--- src/rtl/ahb2apb_bridge_pkg.sv ---
// Shared AHB/APB constants, bridge FSM encoding and the APB4 strobe helper.
package ahb_apb_pkg;

  localparam logic [1:0] HTRANS_IDLE   = 2'b00;
  localparam logic [1:0] HTRANS_BUSY   = 2'b01;
  localparam logic [1:0] HTRANS_NONSEQ = 2'b10;
  localparam logic [1:0] HTRANS_SEQ    = 2'b11;

  localparam logic [2:0] HSIZE_BYTE = 3'd0;
  localparam logic [2:0] HSIZE_HALF = 3'd1;
  localparam logic [2:0] HSIZE_WORD = 3'd2;

  typedef enum logic [2:0] {
    ST_IDLE,
    ST_SETUP,
    ST_ACCESS,
    ST_DONE,
    ST_ERR1,
    ST_ERR2
  } state_t;

  // Byte lanes touched by a write; reads never assert any strobe.
  function automatic logic [3:0] strobe_for(input logic       write,
                                            input logic [2:0] size,
                                            input logic [1:0] addr_lo);
    logic [3:0] strb;
    strb = 4'b0000;
    if (write) begin
      case (size)
        HSIZE_BYTE: strb = 4'b0001 << addr_lo;
        HSIZE_HALF: strb = 4'b0011 << {addr_lo[1], 1'b0};
        default:    strb = 4'b1111;
      endcase
    end
    return strb;
  endfunction

endpackage

--- src/rtl/ahb2apb_bridge.sv ---
// AHB-Lite slave to APB4 master bridge: one APB SETUP/ACCESS per AHB transfer,
// with a two-cycle ERROR response for slave errors, unmapped slots and timeouts.
module ahb2apb_bridge
  import ahb_apb_pkg::*;
#(
  parameter int NUM_SLAVES = 4,
  parameter int SEL_LSB    = 12,
  parameter int SEL_BITS   = 3,
  parameter int TIMEOUT    = 255
) (
  input  logic                    clk,
  input  logic                    rst_n,
  input  logic                    hsel,
  input  logic [31:0]             haddr,
  input  logic [1:0]              htrans,
  input  logic                    hwrite,
  input  logic [2:0]              hsize,
  input  logic [31:0]             hwdata,
  output logic [31:0]             hrdata,
  output logic                    hreadyout,
  output logic                    hresp,
  output logic [31:0]             paddr,
  output logic [NUM_SLAVES-1:0]   psel,
  output logic                    penable,
  output logic                    pwrite,
  output logic [31:0]             pwdata,
  output logic [3:0]              pstrb,
  input  logic [32*NUM_SLAVES-1:0] prdata,
  input  logic [NUM_SLAVES-1:0]   pready,
  input  logic [NUM_SLAVES-1:0]   pslverr
);

  localparam logic [7:0] TIMEOUT_CNT = 8'(TIMEOUT);

  state_t                  state_q, state_d;
  logic [7:0]              cnt_q, cnt_d;
  logic [SEL_BITS-1:0]     idx_q, idx_d;
  logic [31:0]             paddr_q, paddr_d;
  logic                    pwrite_q, pwrite_d;
  logic [3:0]              pstrb_q, pstrb_d;
  logic [31:0]             pwdata_q, pwdata_d;
  logic [31:0]             hrdata_q, hrdata_d;
  logic [NUM_SLAVES-1:0]   psel_q, psel_d;
  logic                    penable_q, penable_d;
  logic                    hreadyout_q, hreadyout_d;
  logic                    hresp_q, hresp_d;

  logic                    accept;
  logic                    legal;
  logic [SEL_BITS-1:0]     addr_idx;
  logic                    sel_ready;
  logic                    sel_err;
  logic [31:0]             sel_rdata;

  // Pick the addressed slave's response lines using the registered index.
  always_comb begin
    sel_ready = 1'b0;
    sel_err   = 1'b0;
    sel_rdata = '0;
    for (int i = 0; i < NUM_SLAVES; i++) begin
      if (idx_q == SEL_BITS'(i)) begin
        sel_ready = pready[i];
        sel_err   = pslverr[i];
        sel_rdata = prdata[32*i +: 32];
      end
    end
  end

  // Next-state logic plus the registered APB/AHB output values derived from it.
  always_comb begin
    state_d  = state_q;
    cnt_d    = cnt_q;
    idx_d    = idx_q;
    paddr_d  = paddr_q;
    pwrite_d = pwrite_q;
    pstrb_d  = pstrb_q;
    pwdata_d = pwdata_q;
    hrdata_d = hrdata_q;

    addr_idx = haddr[SEL_LSB +: SEL_BITS];
    legal    = (32'(addr_idx) < 32'(NUM_SLAVES)) && (hsize <= HSIZE_WORD);
    accept   = hsel && (htrans == HTRANS_NONSEQ || htrans == HTRANS_SEQ) && hreadyout_q &&
               (state_q == ST_IDLE || state_q == ST_DONE);

    case (state_q)
      ST_IDLE, ST_DONE: begin
        state_d = ST_IDLE;
        if (accept) begin
          if (legal) begin
            state_d  = ST_SETUP;
            cnt_d    = '0;
            idx_d    = addr_idx;
            paddr_d  = haddr;
            pwrite_d = hwrite;
            pstrb_d  = strobe_for(hwrite, hsize, haddr[1:0]);
          end else begin
            state_d = ST_ERR1;
          end
        end
      end
      ST_SETUP: begin
        pwdata_d = hwdata;
        state_d  = ST_ACCESS;
      end
      ST_ACCESS: begin
        cnt_d = cnt_q + 8'd1;
        if (sel_ready) begin
          if (sel_err) begin
            state_d = ST_ERR1;
          end else begin
            state_d = ST_DONE;
            if (!pwrite_q) hrdata_d = sel_rdata;
          end
        end else if (cnt_q + 8'd1 == TIMEOUT_CNT) begin
          state_d = ST_ERR1;
        end
      end
      ST_ERR1: state_d = ST_ERR2;
      ST_ERR2: state_d = ST_IDLE;
      default: state_d = ST_IDLE;
    endcase

    psel_d = '0;
    if (state_d == ST_SETUP || state_d == ST_ACCESS) begin
      for (int i = 0; i < NUM_SLAVES; i++) begin
        psel_d[i] = (idx_d == SEL_BITS'(i));
      end
    end
    penable_d   = (state_d == ST_ACCESS);
    hreadyout_d = (state_d == ST_IDLE) || (state_d == ST_DONE) || (state_d == ST_ERR2);
    hresp_d     = (state_d == ST_ERR1) || (state_d == ST_ERR2);
  end

  // All bridge state and outputs, cleared by the synchronous reset.
  always_ff @(posedge clk) begin
    if (!rst_n) begin
      state_q     <= ST_IDLE;
      cnt_q       <= '0;
      idx_q       <= '0;
      paddr_q     <= '0;
      pwrite_q    <= 1'b0;
      pstrb_q     <= '0;
      pwdata_q    <= '0;
      hrdata_q    <= '0;
      psel_q      <= '0;
      penable_q   <= 1'b0;
      hreadyout_q <= 1'b1;
      hresp_q     <= 1'b0;
    end else begin
      state_q     <= state_d;
      cnt_q       <= cnt_d;
      idx_q       <= idx_d;
      paddr_q     <= paddr_d;
      pwrite_q    <= pwrite_d;
      pstrb_q     <= pstrb_d;
      pwdata_q    <= pwdata_d;
      hrdata_q    <= hrdata_d;
      psel_q      <= psel_d;
      penable_q   <= penable_d;
      hreadyout_q <= hreadyout_d;
      hresp_q     <= hresp_d;
    end
  end

  assign hrdata    = hrdata_q;
  assign hreadyout = hreadyout_q;
  assign hresp     = hresp_q;
  assign paddr     = paddr_q;
  assign psel      = psel_q;
  assign penable   = penable_q;
  assign pwrite    = pwrite_q;
  assign pwdata    = pwdata_q;
  assign pstrb     = pstrb_q;

endmodule

--- config.mk ---
export PLATFORM = asap7
export DESIGN_NAME = ahb2apb_bridge
export DESIGN_NICKNAME = d
export VERILOG_FILES = /design/src/rtl/ahb2apb_bridge_pkg.sv /design/src/rtl/ahb2apb_bridge.sv
export SDC_FILE = /design/constraint.sdc
export NUM_CORES = 1
export LEC_CHECK = 0
export BUFFER_PORTS_ARGS = -buffer_cell BUFx2_ASAP7_75t_R
export CORE_UTILIZATION = 24
export CORNER = TC
export DETAILED_ROUTE_END_ITERATION = 16
export HOLD_SLACK_MARGIN = 6.0
export SLEW_MARGIN = 25
export SYNTH_ARGS = -nofsm -noshare
export SYNTH_HDL_FRONTEND = slang
export SYNTH_SLANG_ARGS = --single-unit
--- constraint.sdc ---
# times in ps, capacitances in fF
create_clock -name clk -period 270 [get_ports clk]
set_input_delay 54 -clock clk [delete_from_list [all_inputs] [get_ports clk]]
set_output_delay 54 -clock clk [all_outputs]
set_load 2 [all_outputs]
==> reports/qor.yml, run 1 <==
min_path:
  hp-class: "input pin to flip-flop"
  whs_endpoint: "psel[3]"
  hold_start: "haddr[13]"
  hold_path_depth: 4
cts:
  clk_pin_slew_ps: 16
  cts_tree: "done"
  numCtsBuffers: 17
  cts-root-buf: "BUFx4"
  cts_htree_levels: 4
  clock_latency_ps: 84
  clock_sinks: 121
  clockBufferDepth: 2
detailed_routing:
  drt-total-wl_mm: 2.45
  wl_per_cell_um: 2.07
  drc_errors: 0
  antenna_left: 0
  drtIter0Drc: 214
  routed_via_density: 6.34
  num_vias: 7517
  firstDrtPassIters: 4
finish:
  antenna_cells: 0
  nNetsFinal: 1245
  drive_above_1_share_pct: 59.3
  fin_util_pct: 36.2
  layout_commonest_cell: "BUFx2"
  layout_common_cells: "347 x BUFx2, 126 x INVx1, 120 x DFFHQNx1, 97 x OA211x2, 51 x NAND2x1"
  areaGrowthSynthToFinish_pct: 47.8
power:
  leakage_uw: 0.129
  powerDensity_mw_per_mm2: 12300
  ir_worst_vdd_mv: 4.86
  power_uw: 1520
setup_path:
  critPathKind: "flip-flop to flip-flop"
  end_kind: "flip-flop"
  crit_required_ps: 339
  worst-path-max-fanout: 14
  crit_chain: "NAND2x1 -> OA211x2 -> OR3x1 -> OR4x2 -> BUFx10 -> NAND2x1 -> OA211x2"
  r2r_cells: 7
  worstSetupPathDepth: 7
  max_stage_delay_ps: 72
  worstReg2RegEnd: "hrdata[10]"
  crit_slowest_cell: "DFFHQNx2"
  crit_path_start_kind: "flip-flop"
  arrival_ps: 375
  r2r_start: "idx_q[1]"
  worst-path-buf-inv: 1
  rrSetupSlack_ps: -36
  cpLargestDelayFamily: "simple AND/OR/NAND/NOR gates"
die:
  die_y_um: 20.6
  rows: 68
  core_um2: 341
  die_width_um: 20.6
  io_pins: 317
  initial_core_util_pct: 24.5
  dieArea_um2: 426
sta:
  min_period_over_period_pct: 113
  hold_violations: 0
  maxSlewViolCount: 0
  fmax_mhz: 3270
  finClkSkew_ps: 5.01
  rsz0062_at_grt: "yes"
  period_needed_ps: 306
  max_slew_margin_pct: 67.6
  worst_slack_ps: -36.3
  finalSetupViolCount: 57
  worst_pin_slew_ps: 104
synthesis:
  yosysWarnings: 1
  async_flop_share_pct: 0
  synth_nets: 862
  synth_top_area_share_pct: 42.3
  syn-mean-instance-area_um2: 0.128
  yosys-top-cells-area: "DFFHQNx1 42%, OA211x2 14%, NAND2x1 6.8%"
  synth-seq-cells: 121
  syn_area_um2: 83.4
  syn_inst: 653
  synth.yosys.seq_area_share_pct: 42.3
  synth_cell_types: 29
  synth_top_area_cell: "DFFHQNx1"
  yosys_most_used_dff: "DFFHQNx1"
status:
  status: "complete, but fails checks"
  violations: "negative setup slack"
run:
  drv_cap: 0
placement:
  port_buffers: 315
  dpl.hpwl_mm: 1.83
  gp_congestion: 0.579
global_route:
  grt_max_degree: 39
  gr-total-overflow: 0
  track_usage_pct: 6.93
  grt_pass1_vias: 7363
  grt_pass1_wl_mm: 3.75
layout make-up:
cell class                      count  area, um^2
Fill cell                        1632         218
Multi-Input combinational cell    358        39.5
Sequential cell                   121        35.3
Timing Repair Buffer              411        32.9
Inverter                          127        5.57
Clock buffer                       23        5.12
Tap cell                          136        3.97
Clock inverter                      9        1.04
cell usage after synthesis, types with 12 or more instances:
cell type and instances:
NAND2x1 65, AO22x1 20, OR2x2 35, AO32x1 19, AND3x1 16, INVx1 127
BUFx2 39, AND2x2 14, AO21x1 12, OA211x2 97, AO221x1 32, DFFHQNx1 121
metrics by stage:
stage / std cells / hold slack [ps] / TNS [ps] / setup WS [ps] / cell area [um^2]
6_report: 1185 / 12.5 / -1222 / -36.3 / 123
5_1_grt: 1185 / 6.29 / -1848 / -49.3 / 123
4_1_cts: 1180 / 8.43 / -1413 / -38.9 / 122
3_5_place_dp: 1105 / 59.8 / -1810 / -44.2 / 111
3_3_place_gp: 1105 / 59.0 / -1694 / -41.3 / 111
2_1_floorplan: 653 / 56.6 / -1203 / -39.4 / 83.5
state kept, by name, indices dropped and copies added, names as in the netlist:
name / count
hrdata: 32
paddr: 32
pwdata: 32
cnt_q: 8
psel: 4
pstrb: 4
idx_q: 3
state_q: 3
hreadyout: 1
penable: 1
pwrite: 1
layer usage:
layer / routed length, um / share of wire, % / global-route usage, % / vias up
M7: 0 / 0 / 0 / -
M4: 269 / 11 / 3.69 / 195
M1: - / - / - / 3029
M2: 891 / 36 / 14.1 / 3783
M3: 1080 / 44 / 12.8 / 510
M6: 0 / 0 / 0 / 0
M5: 207 / 8.5 / 3.68 / 0
power by group:
group          internal, uW  switching (uW)
sequential              577            12.6
combinational           151             112
clock                   415             250
worst register-to-register path: stages, from the launching register on:
cell and delay [ps]:
DFFHQNx2 72, NAND2x1 12, OA211x2 35, OR3x1 33, OR4x2 60, BUFx10 38, NAND2x1 14, OA211x2 27
worst max path at each step:
stage	start	to
finish	idx_q[1]	hrdata[10]
global route	idx_q[1]	hrdata[30]
CTS	idx_q[1]	hrdata[14]
detailed placement	idx_q[1]	hrdata[7]
global placement	idx_q[1]	hrdata[12]
floorplan	idx_q[1]	hrdata[31]
cells by family after synthesis:
| family | after synthesis | share of synthesized area (%) |
|---|---|---|
| AOI/OAI and AO/OA | 199 | 29.0 |
| buffers and inverters | 174 | 11.7 |
| and+or+nand+nor | 158 | 16.8 |
| DFF | 121 | 42.3 |
| xor gates and xnor gates | 1 | 0.192 |
what timing repair did:
action,CTS,global route
endpoints found under the setup margin,66,98
setup buffers,2,5
gates cloned,10,0
hold endpoints to repair,32,0
gates resized for setup,41,11
hold buffers,31,0
pin swaps,22,12
No activity file was read; power rests on OpenSTA's default activity.
==> run 2, diff against run 1 <==
--- a/config.mk
+++ b/config.mk
@@ -6,10 +6,11 @@
 export NUM_CORES = 1
 export LEC_CHECK = 0
 export BUFFER_PORTS_ARGS = -buffer_cell BUFx2_ASAP7_75t_R
-export CORE_UTILIZATION = 24
+export CORE_UTILIZATION = 44
 export CORNER = TC
 export DETAILED_ROUTE_END_ITERATION = 16
 export HOLD_SLACK_MARGIN = 6.0
+export PLACE_DENSITY = 0.79
 export SLEW_MARGIN = 25
 export SYNTH_ARGS = -nofsm -noshare
 export SYNTH_HDL_FRONTEND = slang
==> run 2 against run 1 <==
  * The flow still finishes with violations (negative setup slack)
  * Sequential share of layout area is 0.16 points lower
  * Clock power is 1% higher
  * Sequential power hardly changed
  * Design area is 0.52% higher
  * Count of clock-buffer cells in the layout is 3 lower
  * Highest routed layer unchanged
==> reports/qor.yml, run 2 (synthesis results as in run 1) <==
die:
  die_width_um: 15.8  # -24%
  rows: 50  # -26%
  die_y_um: 15.8  # -24%
  io_pins: 317  # unchanged
  dieArea_um2: 249  # -42%
  core_um2: 185  # -46%
  initial_core_util_pct: 45.1  # +21 points
setup_path:
  worstSetupPathDepth: 7  # unchanged
  crit_path_start_kind: "flip-flop"
  crit_chain: "BUFx6f -> NAND2x1 -> OA211x2 -> OR3x1 -> OR4x2 -> BUFx4 -> OA211x2"
  end_kind: "flip-flop"
  arrival_ps: 382  # +6 ps
  crit_top_cell: "OA211x2"
  r2r_cells: 7  # unchanged
  worst-path-max-fanout: 16  # +2
  max_stage_delay_ps: 59  # -13 ps
  crit_required_ps: 347  # +8 ps
  crit_slowest_cell: "OR4x2"
  cpLargestDelayFamily: "simple AND/OR/NAND/NOR gates"
  critPathKind: "flip-flop to flip-flop"
  worst-path-buf-inv: 2  # +1
finish:
  instances_no_fill: 1146  # -3.3%
  drive_above_1_share_pct: 59.7  # +0.36 points
  layout_common_cells: "345 x BUFx2, 127 x INVx1, 121 x DFFHQNx1, 97 x OA211x2, 44 x NAND2x1"
  antenna_cells: 0  # unchanged
  areaGrowthSynthToFinish_pct: 48.6
  layout_commonest_cell: "BUFx2"
  fill_cells: 860  # -47%
  nNetsFinal: 1242  # -0.24%
  fin_util_pct: 67.0  # +31 points
min_path:
  hold_path_depth: 4  # unchanged
  hp-class: "input pin to flip-flop"
global_route:
  grt_pass1_wl_mm: 3.55  # -5.4%
  track_usage_pct: 11.1  # +4.2 points
  grt_pass1_vias: 7539  # +2.4%
  gr-total-overflow: 0  # unchanged
  grt_max_degree: 46  # +18%
detailed_routing:
  wl_m4_um: 345  # +28%
  routed_via_density: 6.71  # +5.8%
  routed-wl-m3_mm: 1.10  # +1.9%
  drc_errors: 0  # unchanged
  wl_m2_um: 745  # -16%
  antenna_left: 0  # unchanged
  num_vias: 7694  # +2.4%
  drt-total-wl_mm: 2.39  # -2.5%
  firstDrtPassIters: 4  # unchanged
  wl_per_cell_um: 2.08  # +0.83%
  drtIter0Drc: 209  # -2.3%
placement:
  dpl.hpwl_mm: 1.71  # -6.4%
  port_buffers: 315  # unchanged
  place.detailed.instances: 1064  # -3.7%
  gp_congestion: 0.626  # +8.0%
status:
  status: "complete, but fails checks"
  violations: "negative setup slack"
sta:
  worst_slack_ps: -35.0  # +1.29 ps
  fin_setup_tns_ps: -1164  # +57.2 ps
  min_period_over_period_pct: 113  # -0.48 points
  fmax_mhz: 3280  # +0.42%
  worst_pin_slew_ps: 98.0  # -5.63 ps
  rsz0062_at_grt: "yes"
  max_slew_margin_pct: 69.4  # +1.8 points
  maxSlewViolCount: 0  # unchanged
  finClkSkew_ps: 5.27  # +0.257 ps
  period_needed_ps: 305  # -1.29 ps
  hold_violations: 0  # unchanged
  holdWs_ps: 9.53  # -2.94 ps
  finalSetupViolCount: 60  # +5.3%
cts:
  clk_pin_slew_ps: 16  # about the same
  clock_sinks: 121  # unchanged
  cts_tree: "done"
  numCtsBuffers: 17  # unchanged
  cts_htree_levels: 4  # unchanged
  cts-root-buf: "BUFx4"
  clock_latency_ps: 84  # about the same
  clockBufferDepth: 2  # unchanged
power:
  leakage_uw: 0.131  # +1.4%
  power_uw: 1530  # +0.60%
  ir_worst_vdd_mv: 4.51  # -7.1%
  powerDensity_mw_per_mm2: 12300  # about the same
run:
  drv_cap: 0  # unchanged
-- run 2: stage by stage --
stage          setup slack [ps]  area, um^2
6_report                  -35.0         124
3_5_place_dp              -38.7         110
5_1_grt                   -41.4         124
2_1_floorplan             -39.4        83.5
4_1_cts                   -32.2         121
3_3_place_gp              -34.0         110
-- run 2: layout make-up --
cell class | count | area [um^2] | area share, %
tap | 100 | 2.92 | 2.35
clock inverter | 12 | 2.61 | 2.11
timing repair buffer | 408 | 33.1 | 26.7
multi-input combinational | 358 | 39.9 | 32.2
sequential | 121 | 35.3 | 28.5
inverter | 127 | 5.55 | 4.48
clock buffer | 20 | 4.68 | 3.78
-- run 2: worst reg2reg max path: stages, from the launching register on --
cell	delay (ps)
DFFHQNx1	56
BUFx6f	23
NAND2x1	9
OA211x2	34
OR3x1	33
OR4x2	59
BUFx4	47
OA211x2	37
-- run 2: metal layers --
metal	share of wire [%]	GRT usage [%]
M7	0	0
M2	31	20.5
M5	8.2	5.77
M3	46	21.4
M4	14	7.30
M6	0	0
-- run 2: path summary, 6_finish.rpt --
check / slack [ps] / startpoint / to
setup / recovery: -35 / idx_q[1] / hrdata[7]
hold / removal: 10 / haddr[12] / paddr[12]
setup reg to reg: -35 / idx_q[1] / hrdata[7]
hold reg to reg: 58 / paddr[13] / paddr[13]
-- run 2: report_power, final --
group	internal [uW]	switching, uW
Sequential	576	12.9
Combinational	152	114
Clock	400	272
Total	1130	399
-- run 2: what timing repair did --
item,in CTS,in global routing
cloned,8,2
hold endpoints to repair,29,1
gates resized for setup,18,44
endpoints found under the setup margin,77,74
pin swaps,3,35
hold buffers,29,1
setup buffers,7,3
